This design was run with a modified .lib file in place of the original IHP SG13G2 PDK's. Gate delays, capacitances and power were changed (see the excerpt below), so these are not the results of the original IHP SG13G2. The PDK's .lef, .gds and wire RC files are unchanged.

==> config.mk <==
export PLATFORM = ihp-sg13g2
export DESIGN_NAME = pipe_field_vga
export DESIGN_NICKNAME = d
export VERILOG_FILES = /design/src/rtl/pipe_field_vga.sv
export SDC_FILE = /design/constraint.sdc
export NUM_CORES = 1
export LEC_CHECK = 0
export ABC_AREA = 1
export BUFFER_PORTS_ARGS = -buffer_cell sg13g2_buf_2
export CORE_ASPECT_RATIO = 1.4
export CORE_MARGIN = 20
export CORE_UTILIZATION = 40
export DETAILED_ROUTE_END_ITERATION = 10
export GPL_TIMING_DRIVEN = 0
export LIB_FILES = /design/modified/sg13g2_stdcell_typ_1p20V_25C.lib
export MAX_ROUTING_LAYER = Metal4
export SLEW_MARGIN = 40
export SYNTH_ARGS = -nofsm -noshare
export SYNTH_HDL_FRONTEND = slang
export SYNTH_SLANG_ARGS = --single-unit
==> constraint.sdc <==
create_clock -name i_clk -period 2.4 [get_ports i_clk]
set_input_delay 0.12 -clock i_clk [delete_from_list [all_inputs] [get_ports i_clk]]
set_output_delay 0.12 -clock i_clk [all_outputs]
set_load 0.01 [all_outputs]
==> src/rtl/pipe_field_vga.sv <==
// Scrolling multi-pipe playfield for the flappy VGA path: per-frame scroll, random-hole respawn,
// bird scoring, and a one-clock registered pixel hit test against the current pipe positions.
module pipe_field_vga #(
    parameter int          NUM_PIPES      = 3,
    parameter int          PIPE_WIDTH     = 30,
    parameter int          PIPE_HOLE_SIZE = 50,
    parameter int          PIPE_SPACING   = 120,
    parameter int          SCREEN_W       = 320,
    parameter int          SCREEN_H       = 240,
    parameter int          HOLE_MARGIN    = 20,
    parameter int          SPEED          = 1,
    parameter int          BIRD_X         = 80,
    parameter logic [2:0]  PIPE_COLOR     = 3'b101
) (
    input  logic       i_clk,
    input  logic       i_rst_n,
    input  logic       i_frame_tick,
    input  logic       i_enable,
    input  logic       i_clear,
    input  logic [8:0] i_x,
    input  logic [7:0] i_y,
    output logic [2:0] o_rgb,
    output logic       o_draw_pipe,
    output logic       o_pipe_passed,
    output logic [7:0] o_score
);

    localparam logic [9:0] C_SPEED  = 10'(SPEED);
    localparam logic [9:0] C_WRAP   = 10'(NUM_PIPES * PIPE_SPACING - SPEED);
    localparam logic [9:0] C_PW     = 10'(PIPE_WIDTH);
    localparam logic [9:0] C_SW     = 10'(SCREEN_W);
    localparam logic [9:0] C_BIRD   = 10'(BIRD_X);
    localparam logic [8:0] C_HOLE   = 9'(PIPE_HOLE_SIZE);
    localparam int         H_MAX    = SCREEN_H - HOLE_MARGIN - PIPE_HOLE_SIZE;

    function automatic logic [7:0] lfsr_next(input logic [7:0] s);
        return {s[6:0], s[7] ^ s[5] ^ s[4] ^ s[3]};
    endfunction

    // The clamp only matters for parameter sets that break the hole-range constraint.
    function automatic logic [7:0] hole_top(input logic [6:0] rnd);
        logic [8:0] t;
        t = 9'(HOLE_MARGIN) + {2'b00, rnd};
        if (t > 9'(H_MAX))
            t = 9'(H_MAX);
        return t[7:0];
    endfunction

    function automatic logic [7:0] sat_inc(input logic [7:0] s);
        return (s == 8'hFF) ? s : s + 8'd1;
    endfunction

    function automatic logic [9:0] init_right(input int i);
        return 10'(SCREEN_W + PIPE_WIDTH + i * PIPE_SPACING);
    endfunction

    function automatic logic [7:0] init_hole(input int i);
        return 8'(HOLE_MARGIN + 32 * i);
    endfunction

    logic [9:0]           r_right [NUM_PIPES];
    logic [7:0]           r_hole  [NUM_PIPES];
    logic [7:0]           r_lfsr;
    logic [7:0]           r_score;
    logic                 r_pipe_passed;
    logic [2:0]           r_rgb;
    logic                 r_draw;

    logic [9:0]           w_next_right [NUM_PIPES];
    logic [NUM_PIPES-1:0] w_respawn;
    logic [NUM_PIPES-1:0] w_col;
    logic [NUM_PIPES-1:0] w_row;
    logic                 w_any_cross;
    logic                 w_hit;
    logic                 w_scroll;
    logic [9:0]           w_x10;
    logic [8:0]           w_y9;
    logic [7:0]           w_new_hole;

    assign w_scroll   = i_frame_tick & i_enable & ~i_clear;
    assign w_x10      = {1'b0, i_x};
    assign w_y9       = {1'b0, i_y};
    assign w_new_hole = hole_top(r_lfsr[6:0]);

    always_comb begin
        w_any_cross = 1'b0;
        w_hit       = 1'b0;
        for (int i = 0; i < NUM_PIPES; i++) begin
            w_respawn[i]    = (r_right[i] < C_SPEED);
            w_next_right[i] = w_respawn[i] ? (r_right[i] + C_WRAP) : (r_right[i] - C_SPEED);
            w_col[i] = (w_x10 + C_PW >= r_right[i]) && (w_x10 < r_right[i]) && (w_x10 < C_SW);
            w_row[i] = (w_y9 < {1'b0, r_hole[i]}) || (w_y9 >= {1'b0, r_hole[i]} + C_HOLE);
            if (w_col[i] && w_row[i])
                w_hit = 1'b1;
            if (!w_respawn[i] && (r_right[i] >= C_BIRD) && (w_next_right[i] < C_BIRD))
                w_any_cross = 1'b1;
        end
    end

    // Free-running hole source; deliberately untouched by i_clear.
    always_ff @(posedge i_clk or negedge i_rst_n) begin
        if (!i_rst_n)
            r_lfsr <= 8'hA5;
        else
            r_lfsr <= lfsr_next(r_lfsr);
    end

    always_ff @(posedge i_clk or negedge i_rst_n) begin
        if (!i_rst_n) begin
            for (int i = 0; i < NUM_PIPES; i++) begin
                r_right[i] <= init_right(i);
                r_hole[i]  <= init_hole(i);
            end
            r_score       <= 8'd0;
            r_pipe_passed <= 1'b0;
        end else if (i_clear) begin
            for (int i = 0; i < NUM_PIPES; i++) begin
                r_right[i] <= init_right(i);
                r_hole[i]  <= init_hole(i);
            end
            r_score       <= 8'd0;
            r_pipe_passed <= 1'b0;
        end else if (w_scroll) begin
            for (int i = 0; i < NUM_PIPES; i++) begin
                r_right[i] <= w_next_right[i];
                if (w_respawn[i])
                    r_hole[i] <= w_new_hole;
            end
            r_pipe_passed <= w_any_cross;
            if (w_any_cross)
                r_score <= sat_inc(r_score);
        end else begin
            r_pipe_passed <= 1'b0;
        end
    end

    // Pixel stage: hit computed from pre-update positions, registered once.
    always_ff @(posedge i_clk or negedge i_rst_n) begin
        if (!i_rst_n) begin
            r_rgb  <= 3'b000;
            r_draw <= 1'b0;
        end else if (i_clear) begin
            r_rgb  <= 3'b000;
            r_draw <= 1'b0;
        end else begin
            r_rgb  <= w_hit ? PIPE_COLOR : 3'b000;
            r_draw <= w_hit;
        end
    end

    assign o_rgb         = r_rgb;
    assign o_draw_pipe   = r_draw;
    assign o_pipe_passed = r_pipe_passed;
    assign o_score       = r_score;

endmodule

==> ihp-sg13g2_excerpts/config.mk <==
# Excerpt of ihp-sg13g2/config.mk
# The design's config.mk overrides what is set with ?=.
export DONT_USE_CELLS += \
sg13g2_lgcp_1 \
sg13g2_sighold \
sg13g2_slgcp_1 \
sg13g2_dfrbp_2
export IO_PLACER_V ?= Metal2
export IO_PLACER_H ?= Metal3
export CORE_MARGIN ?= 17.5
export PLACE_DENSITY ?= 0.65
export MIN_ROUTING_LAYER    ?= Metal2
export MAX_ROUTING_LAYER    ?= Metal5
==> ihp-sg13g2_excerpts/tech.lef <==
# Excerpt of ihp-sg13g2/lef/sg13g2_tech.lef
LAYER Metal2
  TYPE ROUTING ;
  DIRECTION VERTICAL ;
  PITCH 0.48 ;
  WIDTH 0.20 ;
END Metal2
LAYER Metal3
  TYPE ROUTING ;
  DIRECTION HORIZONTAL ;
  PITCH 0.42 ;
  WIDTH 0.20 ;
END Metal3
LAYER Metal4
  TYPE ROUTING ;
  DIRECTION VERTICAL ;
  PITCH 0.48 ;
  WIDTH 0.20 ;
END Metal4
LAYER Metal5
  TYPE ROUTING ;
  DIRECTION HORIZONTAL ;
  PITCH 0.42 ;
  WIDTH 0.20 ;
END Metal5
# Excerpt of ihp-sg13g2/lef/sg13g2_stdcell.lef
SITE CoreSite
  CLASS CORE ;
  SIZE 0.48 BY 3.78 ;
END CoreSite
==> ihp-sg13g2_excerpts/setRC.tcl <==
# Excerpt of ihp-sg13g2/setRC.tcl
# Resistance in kohm and capacitance in pF, per um of wire. Final timing uses extracted values instead.
set_layer_rc -layer Metal2 -resistance 2.53519E-03 -capacitance 1.69121E-04
set_layer_rc -layer Metal3 -resistance 1.54329E-03 -capacitance 1.82832E-04
set_layer_rc -layer Metal4 -resistance 6.31424E-04 -capacitance 1.66454E-04
set_layer_rc -layer Metal5 -resistance 6.84051E-04 -capacitance 8.57431E-05
set_wire_rc -signal -resistance 2.07259E-03 -capacitance 1.73072E-04
set_wire_rc -clock -resistance 2.48603E-03 -capacitance 1.44812E-04
==> ihp-sg13g2_excerpts/modified/cells.lib <==
/* modified .lib: these are not the original PDK's values */
/* An excerpt, not the whole library; the values are the modified ones that the flow read. It holds,
   for a selection of cell families, the type with the most total area after synthesis of run 1. It
   also covers part of the worst setup path after synthesis of run 1. Some of that path's arcs have
   their delay table, with only the index points near the path's slews and loads. Of an arc's
   conditions, only those that set its delay on the path are kept. Further tables are examples, with
   their first few index points only. Other cells, attributes and tables are omitted. */
/* /design/modified/sg13g2_stdcell_typ_1p20V_25C.lib (modified) */
library (sg13g2_stdcell_typ_1p20V_25C) {
  delay_model : table_lookup;
  capacitive_load_unit (1,pf);
  leakage_power_unit : "1pW";
  time_unit : "1ns";
  voltage_unit : "1V";
  input_threshold_pct_fall : 50;
  input_threshold_pct_rise : 50;
  nom_voltage : 1.2;
  output_threshold_pct_fall : 50;
  output_threshold_pct_rise : 50;
  slew_lower_threshold_pct_fall : 20;
  slew_lower_threshold_pct_rise : 20;
  slew_upper_threshold_pct_fall : 80;
  slew_upper_threshold_pct_rise : 80;
  power_lut_template (POWER_7x7ds1) {
    variable_1 : input_transition_time;
    variable_2 : total_output_net_capacitance;
  }
  lu_table_template (TIMING_DELAY_7x7ds1) {
    variable_1 : input_net_transition;
    variable_2 : total_output_net_capacitance;
  }
  power_lut_template (passive_POWER_7x1ds1) {
    variable_1 : input_transition_time;
  }
  cell (sg13g2_a21oi_1) {
    area : 9.072;
    cell_leakage_power : 116.767;
    pin (Y) {
      direction : "output";
      function : "!((A1*A2)+B1)";
      timing () {
        related_pin : "A1";
        timing_sense : negative_unate;
        timing_type : combinational;
        cell_rise (TIMING_DELAY_7x7ds1) {
          index_1 ("0.0186, 0.0966, 0.174");
          index_2 ("0.001, 0.0234");
          values ( \
            "0.0361209, 0.137601", \
            "0.0559388, 0.162595", \
            "0.0667872, 0.183608" \
          );
        }
      }
    }
    pin (A1) {
      direction : "input";
      capacitance : 0.00397837;
    }
    pin (A2) {
      direction : "input";
      capacitance : 0.00402533;
    }
    pin (B1) {
      direction : "input";
      capacitance : 0.00379934;
    }
  }
  cell (sg13g2_and3_1) {
    area : 12.7008;
    cell_leakage_power : 168.661;
    pin (X) {
      direction : "output";
      function : "(A*B*C)";
      timing () {
        related_pin : "A";
        timing_sense : positive_unate;
        timing_type : combinational;
        cell_rise (TIMING_DELAY_7x7ds1) {
          index_1 ("0.0186, 0.0966, 0.174");
          index_2 ("0.001, 0.0234");
          values ( \
            "0.106981, 0.196955", \
            "0.144823, 0.235403", \
            "0.17237, 0.264777" \
          );
        }
      }
    }
    pin (A) {
      direction : "input";
      capacitance : 0.00289072;
    }
    pin (B) {
      direction : "input";
      capacitance : 0.00286643;
    }
    pin (C) {
      direction : "input";
      capacitance : 0.00287563;
    }
  }
  cell (sg13g2_buf_8) {
    area : 23.5872;
    cell_leakage_power : 893.57;
    pin (X) {
      direction : "output";
      function : "A";
      timing () {
        related_pin : "A";
        timing_sense : positive_unate;
        timing_type : combinational;
        cell_rise (TIMING_DELAY_7x7ds1) {
          index_1 ("0.0186, 0.0966");
          index_2 ("0.001, 0.1872, 0.312");
          values ( \
            "0.0486072, 0.111979, 0.150143", \
            "0.0815003, 0.145895, 0.183929" \
          );
        }
      }
    }
    pin (A) {
      direction : "input";
      capacitance : 0.0115638;
    }
  }
  cell (sg13g2_dfrbpq_1) {
    area : 48.9888;
    cell_leakage_power : 969.98;
    pin (Q) {
      direction : "output";
      function : "IQ";
      timing () {
        related_pin : "CLK";
        timing_sense : non_unate;
        timing_type : rising_edge;
        cell_fall (TIMING_DELAY_7x7ds1) {
          index_1 ("0.0186, 0.0966, 0.174");
          index_2 ("0.001, 0.0234");
          values ( \
            "0.163542, 0.221665", \
            "0.203408, 0.261664", \
            "0.230208, 0.288433" \
          );
        }
      }
    }
    pin (CLK) {
      direction : "input";
      capacitance : 0.0025758;
      internal_power () {
        rise_power (passive_POWER_7x1ds1) {
          index_1 ("0.0186, 0.0966");
          values ( \
            "0.0156865, 0.0151379" \
          );
        }
      }
    }
    pin (D) {
      direction : "input";
      capacitance : 0.00132025;
    }
    pin (RESET_B) {
      direction : "input";
      capacitance : 0.00473059;
    }
    ff (IQ,IQN) {
      clear : "RESET_B'";
      clocked_on : "CLK";
      next_state : "D";
    }
  }
  cell (sg13g2_inv_1) {
    area : 5.4432;
    cell_leakage_power : 81.9042;
    pin (Y) {
      direction : "output";
      function : "!(A)";
    }
    pin (A) {
      direction : "input";
      capacitance : 0.00312552;
    }
  }
  cell (sg13g2_inv_4) {
    area : 10.8864;
    pin (Y) {
      direction : "output";
      function : "!(A)";
      timing () {
        related_pin : "A";
        timing_sense : negative_unate;
        timing_type : combinational;
        cell_rise (TIMING_DELAY_7x7ds1) {
          index_1 ("0.0186, 0.0966");
          index_2 ("0.001, 0.0936");
          values ( \
            "0.0197178, 0.0996033", \
            "0.0366579, 0.149652" \
          );
        }
      }
    }
    pin (A) {
      direction : "input";
      capacitance : 0.012231;
    }
  }
  cell (sg13g2_mux2_1) {
    area : 18.144;
    cell_leakage_power : 445.874;
    pin (X) {
      direction : "output";
      function : "(!S*A0)+(S*A1)";
      timing () {
        related_pin : "S";
        timing_sense : negative_unate;
        timing_type : combinational;
        when : "(A0 * !A1)";
        cell_fall (TIMING_DELAY_7x7ds1) {
          index_1 ("0.0186, 0.0966, 0.174");
          index_2 ("0.001, 0.0234");
          values ( \
            "0.133063, 0.196497", \
            "0.165112, 0.228477", \
            "0.185535, 0.248787" \
          );
        }
      }
    }
    pin (A0) {
      direction : "input";
      capacitance : 0.00278055;
    }
    pin (A1) {
      direction : "input";
      capacitance : 0.00288461;
    }
    pin (S) {
      direction : "input";
      capacitance : 0.00505031;
    }
  }
  cell (sg13g2_nand2_1) {
    area : 7.2576;
    cell_leakage_power : 128.368;
    pin (Y) {
      direction : "output";
      function : "!(A*B)";
      internal_power () {
        related_pin : "B";
        rise_power (POWER_7x7ds1) {
          index_1 ("0.0186, 0.0966");
          index_2 ("0.001, 0.0234");
          values ( \
            "0.00245523, 0.00264093", \
            "0.00226322, 0.00246959" \
          );
        }
      }
    }
    pin (A) {
      direction : "input";
      capacitance : 0.00265506;
    }
    pin (B) {
      direction : "input";
      capacitance : 0.00273987;
    }
  }
  cell (sg13g2_nand2_2) {
    area : 10.8864;
    pin (Y) {
      direction : "output";
      function : "!(A*B)";
      timing () {
        related_pin : "A";
        timing_sense : negative_unate;
        timing_type : combinational;
        cell_rise (TIMING_DELAY_7x7ds1) {
          index_1 ("0.0186, 0.0966");
          index_2 ("0.001, 0.0468");
          values ( \
            "0.0163558, 0.0693545", \
            "0.0311775, 0.103482" \
          );
        }
        cell_fall (TIMING_DELAY_7x7ds1) {
          index_1 ("0.0186, 0.0966, 0.174");
          index_2 ("0.001, 0.0468");
          values ( \
            "0.0222072, 0.10279", \
            "0.0389314, 0.135908", \
            "0.0483675, 0.164674" \
          );
        }
      }
    }
    pin (A) {
      direction : "input";
      capacitance : 0.00514429;
    }
    pin (B) {
      direction : "input";
      capacitance : 0.00525608;
    }
  }
  cell (sg13g2_nand3_1) {
    area : 9.072;
    pin (Y) {
      direction : "output";
      function : "!(A*B*C)";
      timing () {
        related_pin : "A";
        timing_sense : negative_unate;
        timing_type : combinational;
        cell_fall (TIMING_DELAY_7x7ds1) {
          index_1 ("0.0186, 0.0966");
          index_2 ("0.001, 0.0234, 0.039");
          values ( \
            "0.0351437, 0.144194, 0.218645", \
            "0.0555365, 0.173665, 0.248539" \
          );
        }
      }
    }
    pin (A) {
      direction : "input";
      capacitance : 0.00264939;
    }
    pin (B) {
      direction : "input";
      capacitance : 0.00276873;
    }
    pin (C) {
      direction : "input";
      capacitance : 0.00274084;
    }
  }
  cell (sg13g2_nor2_1) {
    area : 7.2576;
    cell_leakage_power : 117.751;
    pin (Y) {
      direction : "output";
      function : "!(A+B)";
    }
    pin (A) {
      direction : "input";
      capacitance : 0.00270621;
    }
    pin (B) {
      direction : "input";
      capacitance : 0.00259796;
    }
  }
  cell (sg13g2_nor2_2) {
    area : 10.8864;
    pin (Y) {
      direction : "output";
      function : "!(A+B)";
      timing () {
        related_pin : "B";
        timing_sense : negative_unate;
        timing_type : combinational;
        cell_rise (TIMING_DELAY_7x7ds1) {
          index_1 ("0.0966, 0.174");
          index_2 ("0.001, 0.0234");
          values ( \
            "0.0557117, 0.143901", \
            "0.0671177, 0.174542" \
          );
        }
      }
    }
    pin (A) {
      direction : "input";
      capacitance : 0.00516495;
    }
    pin (B) {
      direction : "input";
      capacitance : 0.00498784;
    }
  }
  cell (sg13g2_o21ai_1) {
    area : 9.072;
    cell_leakage_power : 236.817;
    pin (Y) {
      direction : "output";
      function : "!((A1+A2)*B1)";
      timing () {
        related_pin : "A1";
        timing_sense : negative_unate;
        timing_type : combinational;
        cell_rise (TIMING_DELAY_7x7ds1) {
          index_1 ("0.0186, 0.0966");
          index_2 ("0.001, 0.0234, 0.039");
          values ( \
            "0.0454522, 0.152066, 0.225069", \
            "0.0648368, 0.174102, 0.247297" \
          );
        }
      }
      internal_power () {
        related_pin : "B1";
        rise_power (POWER_7x7ds1) {
          index_1 ("0.0186, 0.0966, 0.174");
          index_2 ("0.001, 0.0234");
          values ( \
            "0.00239933, 0.00312693", \
            "0.00218205, 0.00279254", \
            "0.00239212, 0.0025876" \
          );
        }
      }
    }
    pin (A1) {
      direction : "input";
      capacitance : 0.00313554;
    }
    pin (A2) {
      direction : "input";
      capacitance : 0.00310676;
    }
    pin (B1) {
      direction : "input";
      capacitance : 0.00298496;
    }
  }
  cell (sg13g2_or2_1) {
    area : 9.072;
    cell_leakage_power : 116.044;
    pin (X) {
      direction : "output";
      function : "(A+B)";
      timing () {
        related_pin : "A";
        timing_sense : positive_unate;
        timing_type : combinational;
        cell_rise (TIMING_DELAY_7x7ds1) {
          index_1 ("0.0186, 0.0966");
          index_2 ("0.001, 0.0234, 0.039");
          values ( \
            "0.042275, 0.0917557, 0.124331", \
            "0.0701478, 0.120021, 0.152636" \
          );
        }
      }
    }
    pin (A) {
      direction : "input";
      capacitance : 0.00271563;
    }
    pin (B) {
      direction : "input";
      capacitance : 0.00252683;
    }
  }
  cell (sg13g2_tielo) {
    area : 7.2576;
    cell_leakage_power : 110.49;
    pin (L_LO) {
      direction : "output";
      function : "0";
    }
  }
  cell (sg13g2_xnor2_1) {
    area : 14.5152;
    cell_leakage_power : 286.307;
    pin (Y) {
      direction : "output";
      function : "!(A^B)";
      timing () {
        related_pin : "A";
        timing_sense : non_unate;
        timing_type : combinational;
        cell_rise (TIMING_DELAY_7x7ds1) {
          index_1 ("0.0186, 0.0966, 0.174");
          index_2 ("0.001, 0.0234, 0.039");
          values ( \
            "0.0429729, 0.147268, 0.218314", \
            "0.0647309, 0.172681, 0.244014", \
            "0.0782473, 0.19463, 0.26658" \
          );
        }
      }
    }
    pin (A) {
      direction : "input";
      capacitance : 0.0069148;
    }
    pin (B) {
      direction : "input";
      capacitance : 0.00625862;
    }
  }
}
(results with the modified .lib)
# Cells and area after synthesis of run 1, for the excerpt's cell types
synth_cell_usage:
  columns: ["cell", "n", "total_area_um2"]
  rows:
  - ["dfrbpq_1", 72, 3527.2]
  - ["nand2_1", 202, 1466.0]
  - ["o21ai_1", 100, 907.2]
  - ["inv_1", 114, 620.5]
  - ["a21oi_1", 50, 453.6]
  - ["nor2_1", 44, 319.3]
  - ["nand3_1", 35, 317.5]
  - ["xnor2_1", 13, 188.7]
  - ["mux2_1", 7, 127.0]
  - ["nand2_2", 11, 119.8]
  - ["buf_8", 4, 94.3]
  - ["nor2_2", 6, 65.3]
  - ["inv_4", 5, 54.4]
  - ["and3_1", 3, 38.1]
  - ["or2_1", 1, 9.1]
  - ["tielo", 1, 7.3]
  - ["other types (17)", 84, 903.3]
  - ["all cells", 752, 9218.7]

# Slew, load and delay along the worst setup path after synthesis of run 1
# Ideal clock, no wire load.
synth_launch:
  path_kind: "reg2reg"
  launch_clk_at_ns: 0.0000
synth_arcs:
  columns: ["cell", "arc", "edge_in_out", "input_transition_ns", "output_load_pF", "cell_delay_ns"]
  rows:
  - ["dfrbpq_1", "CLK to Q", "rise to fall", 0.0000, 0.0204, 0.2044]
  - ["inv_4", "A to Y", "fall to rise", 0.0743, 0.0088, 0.0405]
  - ["nand3_1", "A to Y", "rise to fall", 0.0315, 0.0140, 0.1028]
  - ["nor2_2", "B to Y", "fall to rise", 0.1111, 0.0171, 0.1236]
  - ["nand2_2", "A to Y", "rise to fall", 0.1078, 0.0077, 0.0550]
  - ["nor3_2", "C to Y", "fall to rise", 0.0406, 0.0153, 0.1277]
  - ["nand2_2", "A to Y", "rise to fall", 0.1463, 0.0077, 0.0611]
  - ["nor3_2", "C to Y", "fall to rise", 0.0454, 0.0118, 0.1119]
  - ["nand2_2", "A to Y", "rise to fall", 0.1213, 0.0106, 0.0636]
  - ["nand2_2", "A to Y", "fall to rise", 0.0484, 0.0249, 0.0536]
  - ["mux2_1", "S to X", "rise to fall", 0.0515, 0.0013, 0.1475]
synth_capture:
  arrival_time_ns: 1.0917
  t_required_ns: 2.2712
  path_slack_ns: 1.1796

(results with the modified .lib)
==> results.json, run 1 <==
{
  "outcome": "complete, but fails checks",
  "violations": "fanout limit",
  "maxSlewViolCount": 0,
  "peakVddDrop_uv": 6490,
  "via_count": 4995,
  "vias_per_cell": 6.00,
  "drcViolationCount": 0,
  "fp.dieArea_mm2": 0.0370,
  "end_kind": "register",
  "tapCellCount": 0,
  "firstDrtPassIters": 5,
  "cts_setup_buffers": 0,
  "hold_path_class": "primary input to register",
  "postSynthCellCount": 752,
  "power_frac_clock_pct": 40.5,
  "antenna_left": 0,
  "root_buffer": "buf_8",
  "cts_hold_repair.buffers": 0,
  "crit_path_start": "r_right[20]",
  "grt_setup_unrepaired": "no",
  "multi_input_area_mm2": 0.00474,
  "final_nets": 849,
  "cap_viol_max_count": 0,
  "rows": 46,
  "syn_nets": 774,
  "netlist_area_mm2": 0.00922,
  "period_needed_ns": 1.83,
  "synth_ff_type": "dfrbpq_1",
  "drive_gt1_share_pct": 10.7,
  "io_pins": 35,
  "synth_area_leader_cell": "dfrbpq_1",
  "seq_area_mm2": 0.00353,
  "path_clk_slew_ns": 0.03,
  "area_delta_synth_final_pct": 13.8,
  "grt_usage_pct": 10.3,
  "yosysSeqAreaShare_pct": 38.3,
  "period_share_pct": 76.4,
  "synth-xor-area-share_pct": 2.36,
  "rr_worst_depth": 13,
  "synthMuxAreaShare_pct": 1.38,
  "initial_core_util_pct": 41.5,
  "hold_viol_final": 0,
  "fmaxAchievable_ghz": 0.546,
  "cts_sinks": 72,
  "dr.first_iter.drc_count": 309,
  "cts_tree": "done",
  "grt_pass1_wl_mm": 30.7,
  "wl_per_cell_um": 23.7,
  "dp_hpwl_mm": 15.6,
  "reg2reg_to": "r_hole[23]",
  "cp.required_ns": 2.56,
  "gp_congestion": 0.595,
  "fill_cells": 1375,
  "synth_comb_area_leader": "simple AND/OR/NAND/NOR gates",
  "cts_resized": 0,
  "core_area_mm2": 0.0222,
  "synth_area_leaders": "dfrbpq_1 38%, nand2_1 16%, o21ai_1 9.8%",
  "ys_ff_latch": 72,
  "crit_type": "register to register",
  "endpoint": "r_hole[23]",
  "htree_num_levels": 4,
  "p_sw_uw": 697,
  "start_kind": "register",
  "grt_pass1_vias": 4709,
  "cp.arrival_ns": 2.00,
  "powerDensity_mw_per_mm2": 433,
  "antennaDiodeCount": 0,
  "clock_skew_ns": 0.0113,
  "syn_avg_cell_area_um2": 12.3,
  "synth.distinct_cells": 33,
  "power.internal_mw": 3.85,
  "relSlewSlack_pct": 85.4,
  "yosys.area_share.simple_pct": 29.7,
  "fin_util_pct": 47.2,
  "combPwrFrac_pct": 7.4,
  "die_w_um": 168,
  "sequentialPowerShare_pct": 52.1,
  "p_sw_share_pct": 15.3,
  "totalWireLength_mm": 19.7,
  "grt_antenna_before_repair": 0,
  "die_h_um": 220,
  "fin_tns_setup_ns": 0,
  "cts.path.max_buffers": 2,
  "drv_fanout": 1,
  "cts-buffers-inserted": 17,
  "synth_compound_area_share_pct": 18.0,
  "yosysWarnings": 1,
  "port_buffers": 31,
  "design_area_mm2": 0.0105,
  "grt_overflow": 0,
  "worstSkewPairLatency_ns": 0.30,
  "critPathMaxFanout": 8,
  "tightest_slew_ns": 0.366,
  "dpl-instance-area_mm2": 0.00968,
  "p_leak_nw": 1440,
  "r2r-start": "r_right[20]",
  "synth.top_cell.area_share_pct": 38.3,
  "finalSetupViolCount": 0,
  "ff2ff_setup_slack_ns": 0.57,
  "grt_max_degree": 17
}
==> cell families (layout without fill, tap and decap cells) <==
logic type / count (synthesis) / count (layout)
and+or+nand+nor: 340 / 340
DFF: 72 / 72
muxes: 7 / 7
buffers and inverters: 144 / 225
AOI/OAI and AO/OA: 173 / 173
other: 1 / 1
xor gates and xnor gates: 15 / 15
==> worst min-delay path by stage <==
stage	to	slack, ns	cells past startpoint	startpoint
6_report	r_right[8]	0.07	3	i_clear
5_1_grt	r_right[8]	0.08	3	i_clear
4_1_cts	r_right[8]	0.06	3	i_clear
3_5_place_dp	r_lfsr[2]	0.25	1	r_lfsr[1]
3_3_place_gp	r_lfsr[1]	0.25	1	r_lfsr[0]
2_1_floorplan	o_pipe_passed	0.22	0	i_rst_n
==> stage by stage <==
stage	total power [mW]	worst slack, ns	std cells	hold slack, ns
global placement	2.71	0.813	783	0.247
finish	4.55	0.568	833	0.0711
floorplan	2.61	1.18	752	0.223
global route	4.66	0.428	833	0.0781
detailed placement	2.72	0.573	808	0.250
CTS	4.57	0.562	833	0.0631
==> power groups by stage <==
stage	clock (mW)	sequential [mW]	combinational, mW
6_report	1.84	2.37	0.337
5_1_grt	1.91	2.37	0.378
4_1_cts	1.87	2.37	0.339
3_5_place_dp	0	2.38	0.337
3_3_place_gp	0	2.39	0.320
2_1_floorplan	0	2.38	0.225
==> flip-flops by register name, summed over array words and instances (netlist names) <==
| register | cells |
|---|---|
| o_pipe_passed | 1 |
| o_rgb | 1 |
| o_score | 8 |
| r_hole | 24 |
| r_lfsr | 8 |
| r_right | 30 |
==> synth_stat cells, types with 2 or more instances <==
| master | instances |
|---|---|
| nand2_1 | 202 |
| inv_1 | 114 |
| o21ai_1 | 100 |
| dfrbpq_1 | 72 |
| a21oi_1 | 50 |
| nor2_1 | 44 |
| nand3_1 | 35 |
| xnor2_1 | 13 |
| buf_1 | 11 |
| nand2_2 | 11 |
| nand2b_1 | 11 |
| a221oi_1 | 10 |
| a22oi_1 | 8 |
| nor3_1 | 8 |
| inv_2 | 7 |
| mux2_1 | 7 |
| nand4_1 | 6 |
| nor2_2 | 6 |
| a21o_1 | 5 |
| inv_4 | 5 |
| buf_8 | 4 |
| nor2b_1 | 4 |
| nor3_2 | 4 |
| and3_1 | 3 |
| nor4_1 | 3 |
| xor2_1 | 2 |
==> critical path, cell delays in order (launching register included) <==
cell	delay (ns)
dfrbpq_1	0.23
inv_4	0.05
nand3_1	0.13
nor2_2	0.18
nand2_2	0.07
nor3_2	0.17
nand2_2	0.07
nor3_2	0.24
nand2_2	0.11
nand2_2	0.08
buf_8	0.09
buf_1	0.19
nand2_2	0.06
o21ai_1	0.03
==> routing by layer <==
metal | wire length, µm | share of wire (%) | up-vias | track usage, %
Metal1 | - | - | 2645 | -
Metal2 | 11000 | 56 | 2177 | 20.7
Metal3 | 7660 | 39 | 173 | 10.2
Metal4 | 1050 | 5.3 | 0 | 0
Metal5 | 0 | 0 | - | -
==> cells in the final DEF, fill, tap and decap left out, types with 6 or more instances in the layout <==
master    count
nor2_1       44
nor2_2        6
inv_2         7
buf_1        44
nand4_1       6
nand3_1      35
nor3_1        8
a21oi_1      50
xnor2_1      13
nand2b_1     11
inv_1       114
nand2_2      11
a221oi_1     10
buf_16       16
nand2_1     202
mux2_1        7
buf_2        32
dfrbpq_1     72
a22oi_1       8
o21ai_1     100
==> cell type report <==
type                       count  share of cell area [%]
multi-input combinational    535                    45.2
timing repair buffer          56                    4.41
sequential                    72                    33.6
inverter                     127                    7.09
clock buffer                  25                    7.70
tie                            1                  0.0692
buffer                        17                    1.89
Power figures use the tool's default switching activity.
==> inputs of run 2 (changes only) <==
--- a/config.mk
+++ b/config.mk
@@ -5,7 +5,7 @@
 export SDC_FILE = /design/constraint.sdc
 export NUM_CORES = 1
 export LEC_CHECK = 0
-export ABC_AREA = 1
+export ABC_AREA = 0
 export BUFFER_PORTS_ARGS = -buffer_cell sg13g2_buf_2
 export CORE_ASPECT_RATIO = 1.4
 export CORE_MARGIN = 20
==> constraint.sdc (replaced) <==
create_clock -name i_clk -period 1.9 [get_ports i_clk]
set_input_delay 0.095 -clock i_clk [delete_from_list [all_inputs] [get_ports i_clk]]
set_output_delay 0.095 -clock i_clk [all_outputs]
set_load 0.01 [all_outputs]
(results with the modified .lib)
==> run 2 against run 1 <==
The run still ends with fanout limit unresolved. Core utilization fell by 0.51 points. Via count rose by 14%. Power rose by 24%. Final area rose by 11%. Count of clock-buffer cells in the layout did not move. Wire length rose by 13%. Worst setup slack got worse by 0.34 ns. Synthesized area rose by 10%. Critical path depth did not move. Register-to-register slack got worse by 0.34 ns. Largest cell class unchanged.
==> results.json, run 2 <==
{
  "via_count": 5704,
  "grt_max_degree": 17,
  "period_share_pct": 88.3,
  "p_sw_share_pct": 14.9,
  "tightest_slew_ns": 0.375,
  "wl_per_cell_um": 25.4,
  "port_buffers": 27,
  "reg2reg_to": "r_hole[2]",
  "combPwrFrac_pct": 6.7,
  "hold_depth": 5,
  "maxSlewViolCount": 0,
  "period_needed_ns": 1.68,
  "fin_tns_setup_ns": 0,
  "dr_wl_metal3_mm": 8.46,
  "synth_area_leaders": "dfrbpq_1 35%, nor2_1 7.3%, o21ai_1 7.0%",
  "peakVddDrop_uv": 38800,
  "cts_sinks": 72,
  "syn_nets": 797,
  "totalWireLength_mm": 22.4,
  "syn_avg_cell_area_um2": 13.1,
  "outcome": "complete, but fails checks",
  "die_w_um": 175,
  "synth.most_common_cell": "nor2_1",
  "synth.top_cell.area_share_pct": 34.6,
  "synthTopCellsByCount": "103 x nor2_1, 78 x o21ai_1, 72 x dfrbpq_1",
  "postSynthCellCount": 775,
  "grt_antenna_before_repair": 0,
  "critPathMaxStageDelay_ns": 0.20,
  "synth_area_leader_cell": "dfrbpq_1",
  "cts.path.max_buffers": 2,
  "cts-buffers-inserted": 17,
  "top_regs": "r_right: 30 flops, r_hole: 24 flops",
  "worstSkewPairLatency_ns": 0.29,
  "wl_metal4_mm": 1.27,
  "grt_usage_pct": 10.7,
  "top_register": "r_right",
  "cp.arrival_ns": 1.84,
  "yosysSeqAreaShare_pct": 34.6,
  "tapCellCount": 0,
  "cap_viol_max_count": 0,
  "ff2ff_setup_slack_ns": 0.22,
  "final_nets": 898,
  "design_area_mm2": 0.0116,
  "synth_ff_type": "dfrbpq_1",
  "rr_worst_depth": 13,
  "finalSetupViolCount": 0,
  "final_common_cell": "nor2_1",
  "min_from": "i_frame_tick",
  "critical_path.top_delay_family": "simple AND/OR/NAND/NOR gates",
  "grt_pass1_wl_mm": 34.9,
  "largest_reg_flops": 30,
  "dr.first_iter.drc_count": 392,
  "area_delta_synth_final_pct": 14.3,
  "hold_end": "r_right[13]",
  "sequentialPowerShare_pct": 52.0,
  "power_frac_clock_pct": 41.2,
  "relSlewSlack_pct": 85.1,
  "start_kind": "register",
  "io_pins": 35,
  "yosysWarnings": 1,
  "path_clk_slew_ns": 0.02,
  "p_leak_nw": 1610,
  "p_sw_uw": 840,
  "power.internal_mw": 4.80,
  "drive_gt1_share_pct": 9.18,
  "grt_overflow": 0,
  "vias_per_cell": 6.47,
  "wl_metal2_mm": 12.7,
  "crit_type": "register to register",
  "fp.dieArea_mm2": 0.0400,
  "htree_num_levels": 4,
  "crit_chain": "buf_4 > buf_1 > nand4_1 > nor3_2 > nand2_2 > or2_1 > buf_2 > or2_1 > buf_4 > buf_1 > nor2_1 > a21oi_1 > nor2_1",
  "most-common-layout-cells": "103 x nor2_1, 99 x buf_1, 78 x o21ai_1, 72 x dfrbpq_1, 66 x a21oi_1",
  "hold_path_class": "primary input to register",
  "grt_pass1_vias": 5350,
  "synth.distinct_cells": 38,
  "hold_viol_final": 0,
  "cts_tree": "done",
  "r2r-start": "r_right[2]",
  "rows": 49,
  "initial_core_util_pct": 40.9,
  "root_buffer": "buf_8",
  "ys_ff_latch": 72,
  "clock_skew_ns": 0.00888,
  "cts_resized": 0,
  "die_h_um": 229,
  "critPathMaxFanout": 8,
  "cts_setup_buffers": 0,
  "grt_setup_unrepaired": "no",
  "firstDrtPassIters": 5,
  "end_kind": "register",
  "dpl-instance-area_mm2": 0.0108,
  "crit_buf_inv": 5,
  "gp_congestion": 0.592,
  "drv_fanout": 1,
  "fmaxAchievable_ghz": 0.596,
  "antenna_left": 0,
  "core_area_mm2": 0.0249,
  "powerDensity_mw_per_mm2": 485,
  "drcViolationCount": 0,
  "netlist_area_mm2": 0.0102,
  "cts_hold_repair.buffers": 0,
  "p_total_mw": 5.64,
  "critPathSlowestCell": "nor3_2",
  "antennaDiodeCount": 0,
  "dp_hpwl_mm": 17.8,
  "cp.required_ns": 2.06,
  "violations": "fanout limit"
}
## run 2: cell count changes after synthesis, sizes merged, moves of 22 or more
cell | previous run | this run
buf | 17 | 53
o21ai | 100 | 78
nor2b | 4 | 28
xnor2 | 13 | 37
nor2 | 50 | 108
nand2b | 11 | 36
nand2 | 213 | 65
inv | 127 | 45
## run 2: layer usage
layer   vias to the layer above  share of wire [%]  GRT usage, %
Metal1                     2931                  -             -
Metal3                      183                 38          9.78
Metal4                        0                5.7         0.331
Metal5                        -                  0             -
Metal2                     2590                 57          22.1
## run 2: layout make-up
cell class	count	area (µm²)
buffer	53	499
clock buffer	25	807
fill	1569	13300
inverter	45	245
multi-input combinational	604	5900
sequential	72	3530
tie	1	7.26
timing repair buffer	82	644
## run 2: power by group through the flow
stage          Combinational [mW]  Sequential (mW)  Clock, mW
2_1_floorplan               0.248             2.96          0
3_3_place_gp                0.347             2.96          0
3_5_place_dp                0.377             2.96          0
4_1_cts                     0.379             2.94       2.35
5_1_grt                     0.419             2.94       2.41
6_report                    0.380             2.94       2.33
## run 2: logic make-up (layout without fill, tap and decap cells)
logic type | after synthesis | in the layout | share of synthesized area (%)
buffers and inverters | 98 | 205 | 7.31
AOI/OAI and AO/OA | 209 | 209 | 21.0
and+or+nand+nor | 345 | 345 | 29.7
DFF | 72 | 72 | 34.6
muxes | 4 | 4 | 0.713
other | 1 | 1 | 0.0713
xor gates and xnor gates | 46 | 46 | 6.56
## run 2: how the worst max path moves through the flow
stage                 from    endpoint  slack [ns]  cells after the start
4_1_cts         r_right[2]   r_hole[2]        0.22                     13
2_1_floorplan  r_right[17]  r_hole[15]        0.61                      8
5_1_grt         r_right[2]   r_hole[2]        0.04                     13
6_report        r_right[2]   r_hole[2]        0.22                     13
3_5_place_dp    r_right[2]   r_hole[2]        0.22                     13
3_3_place_gp   r_right[21]  o_score[1]        0.35                      9
## run 2: tightest hold or removal path: stages
cell     delay, ns
buf_2         0.05
nand2_1       0.04
buf_2         0.08
a21oi_1       0.06
nor2_1        0.03
## run 2: per-stage QoR
step           hold WS, ns  instances  utilization [%]  setup WS, ns
2_1_floorplan        0.198        775                -         0.614
3_3_place_gp         0.268        802             41.9         0.348
3_5_place_dp         0.268        857             43.5         0.220
4_1_cts             0.0980        882             46.7         0.225
5_1_grt              0.118        882             46.7        0.0393
6_report             0.104        882             46.7         0.223
==> inputs of run 3 (changes only) <==
--- a/config.mk
+++ b/config.mk
@@ -7,7 +7,6 @@
 export LEC_CHECK = 0
 export ABC_AREA = 0
 export BUFFER_PORTS_ARGS = -buffer_cell sg13g2_buf_2
-export CORE_ASPECT_RATIO = 1.4
 export CORE_MARGIN = 20
 export CORE_UTILIZATION = 40
 export DETAILED_ROUTE_END_ITERATION = 10
==> constraint.sdc (replaced) <==
create_clock -name i_clk -period 1.75 [get_ports i_clk]
set_input_delay 0.0875 -clock i_clk [delete_from_list [all_inputs] [get_ports i_clk]]
set_output_delay 0.0875 -clock i_clk [all_outputs]
set_load 0.01 [all_outputs]
(results with the modified .lib)
==> run 3 against run 2 <==
The flow still finishes with violations (fanout limit). Clock skew decreased by 0.0028 ns. Count of clock-buffer cells in the layout unchanged. Flip-flop and latch count unchanged. First-iteration DRC count is 27% lower. Final area is 0.53% higher. Global-route usage decreased by 0.25 points. Via count fell by 2.1%. Worst hold slack got worse by 0.031 ns.
==> results.json, run 3 (synthesis gave the netlist of run 2 again) <==
{
  "core_area_mm2": 0.0247,
  "dp_hpwl_mm": 16.9,
  "dp.cells": 856,
  "cap_viol_max_count": 0,
  "clock_skew_ns": 0.00604,
  "top_register": "r_right",
  "worstSkewPairLatency_ns": 0.29,
  "crit_chain": "buf_8 > buf_2 > and2_2 > nand3_1 > nor4_2 > and3_2 > and2_2 > nor2_2 > mux2_1",
  "fmaxAchievable_ghz": 0.621,
  "crit_path_frequent_cell": "and2_2",
  "powerDensity_mw_per_mm2": 524,
  "wl_per_cell_um": 24.5,
  "critPathMaxFanout": 8,
  "hold_path_class": "primary input to register",
  "area_delta_synth_final_pct": 14.9,
  "wl_metal2_mm": 10.8,
  "grt_setup_unrepaired": "no",
  "drive_gt1_share_pct": 9.33,
  "cts_sinks": 72,
  "cts_tree": "done",
  "grt_max_degree": 17,
  "port_buffers": 27,
  "firstDrtPassIters": 4,
  "tapCellCount": 0,
  "relSlewSlack_pct": 85.9,
  "final_nets": 906,
  "critPathMaxStageDelay_ns": 0.23,
  "p_leak_nw": 1580,
  "dr.first_iter.drc_count": 285,
  "die_h_um": 200,
  "drcViolationCount": 0,
  "die_w_um": 200,
  "dpl-instance-area_mm2": 0.0108,
  "cts_hold_repair.buffers": 0,
  "antenna_left": 0,
  "antennaDiodeCount": 0,
  "top_regs": "r_right: 30 flops, r_hole: 24 flops",
  "period_needed_ns": 1.61,
  "tightest_slew_ns": 0.354,
  "largest_reg_flops": 30,
  "rows": 41,
  "cp.arrival_ns": 1.77,
  "htree_num_levels": 4,
  "drv_fanout": 1,
  "root_buffer": "buf_8",
  "peakVddDrop_uv": 13800,
  "gp_congestion": 0.610,
  "totalWireLength_mm": 21.8,
  "cts.path.max_buffers": 2,
  "period_share_pct": 92.0,
  "dr_wl_metal3_mm": 10.4,
  "grt_pass1_vias": 5757,
  "critPathSlowestCell": "and3_2",
  "hold_viol_final": 0,
  "most-common-layout-cells": "106 x buf_1, 103 x nor2_1, 78 x o21ai_1, 71 x dfrbpq_1, 66 x a21oi_1",
  "fin_util_pct": 47.4,
  "crit_type": "register to register",
  "initial_core_util_pct": 41.2,
  "path_clk_slew_ns": 0.02,
  "cp.required_ns": 1.91,
  "fp.dieArea_mm2": 0.0398,
  "cts-buffers-inserted": 17,
  "end_kind": "register",
  "start_kind": "register",
  "finalSetupViolCount": 0,
  "grt_usage_pct": 10.4,
  "vias_per_cell": 6.28,
  "final_common_cell": "buf_1",
  "wl_metal4_um": 585,
  "maxSlewViolCount": 0,
  "grt_antenna_before_repair": 0,
  "via_count": 5585,
  "final_cell_count_no_fill": 890,
  "grt_overflow": 0,
  "io_pins": 35,
  "violations": "fanout limit",
  "outcome": "complete, but fails checks",
  "fin_tns_setup_ns": 0,
  "top_layer": "Metal4",
  "grt_pass1_wl_mm": 35.1,
  "design_area_mm2": 0.0117
}
==> run 3: critical path, delay by kind of cell, from the launching register on <==
family | cells | cell delay [ns]
buf+inv | 2 | 0.17
simple gates | 6 | 0.97
mux | 1 | 0.14
flops | 1 | 0.21
==> run 3: report_power, final <==
part | internal [mW] | total (mW) | switching, mW
sequential | 3.17 | 3.19 | 0.0175
clock | 1.86 | 2.52 | 0.657
combinational | 0.176 | 0.410 | 0.234
total | 5.21 | 6.12 | 0.909
==> run 3: final timing paths <==
path,depth (start not counted),to,start,slack [ns]
max,9,r_hole[15],r_right[17],0.14
min,4,r_hole[21],i_clear,0.07
max in group asynchronous,4,o_score[6],i_rst_n,1.14
min reg2reg,0,r_lfsr[4],r_lfsr[3],0.27
max reg2reg,9,r_hole[15],r_right[17],0.14
min in group asynchronous,2,r_right[23],i_rst_n,0.12
==> run 3: per-layer routing <==
metal / global-route usage (%) / vias to the layer above
Metal1: - / 2941
Metal2: 17.8 / 2578
Metal3: 12.7 / 66
Metal4: 0.0674 / 0
Metal5: - / -
==> run 3: through the flow <==
stage / power, mW / setup WS (ns) / hold slack (ns)
global route: 6.26 / 0.000295 / 0.0794
global placement: 3.59 / 0.196 / 0.261
CTS: 6.14 / 0.0433 / 0.0402
detailed placement: 3.62 / 0.0644 / 0.264
floorplan: 3.48 / 0.464 / 0.190
finish: 6.12 / 0.139 / 0.0735
==> run 3: cell type report <==
| type | count | area (µm²) |
|---|---|---|
| Buffer | 53 | 499 |
| Clock buffer | 25 | 807 |
| Fill cell | 1533 | 13000 |
| Inverter | 45 | 245 |
| Multi-Input combinational cell | 604 | 5900 |
| Sequential cell | 72 | 3530 |
| Tie cell | 1 | 7.26 |
| Timing Repair Buffer | 90 | 704 |
==> run 3: what timing repair did <==
action                                  4_1_cts  5_1_grt
endpoints found under the setup margin        0       11
resized for setup                             0        2
endpoints found under the hold margin         0        0
setup buffers                                 0        9
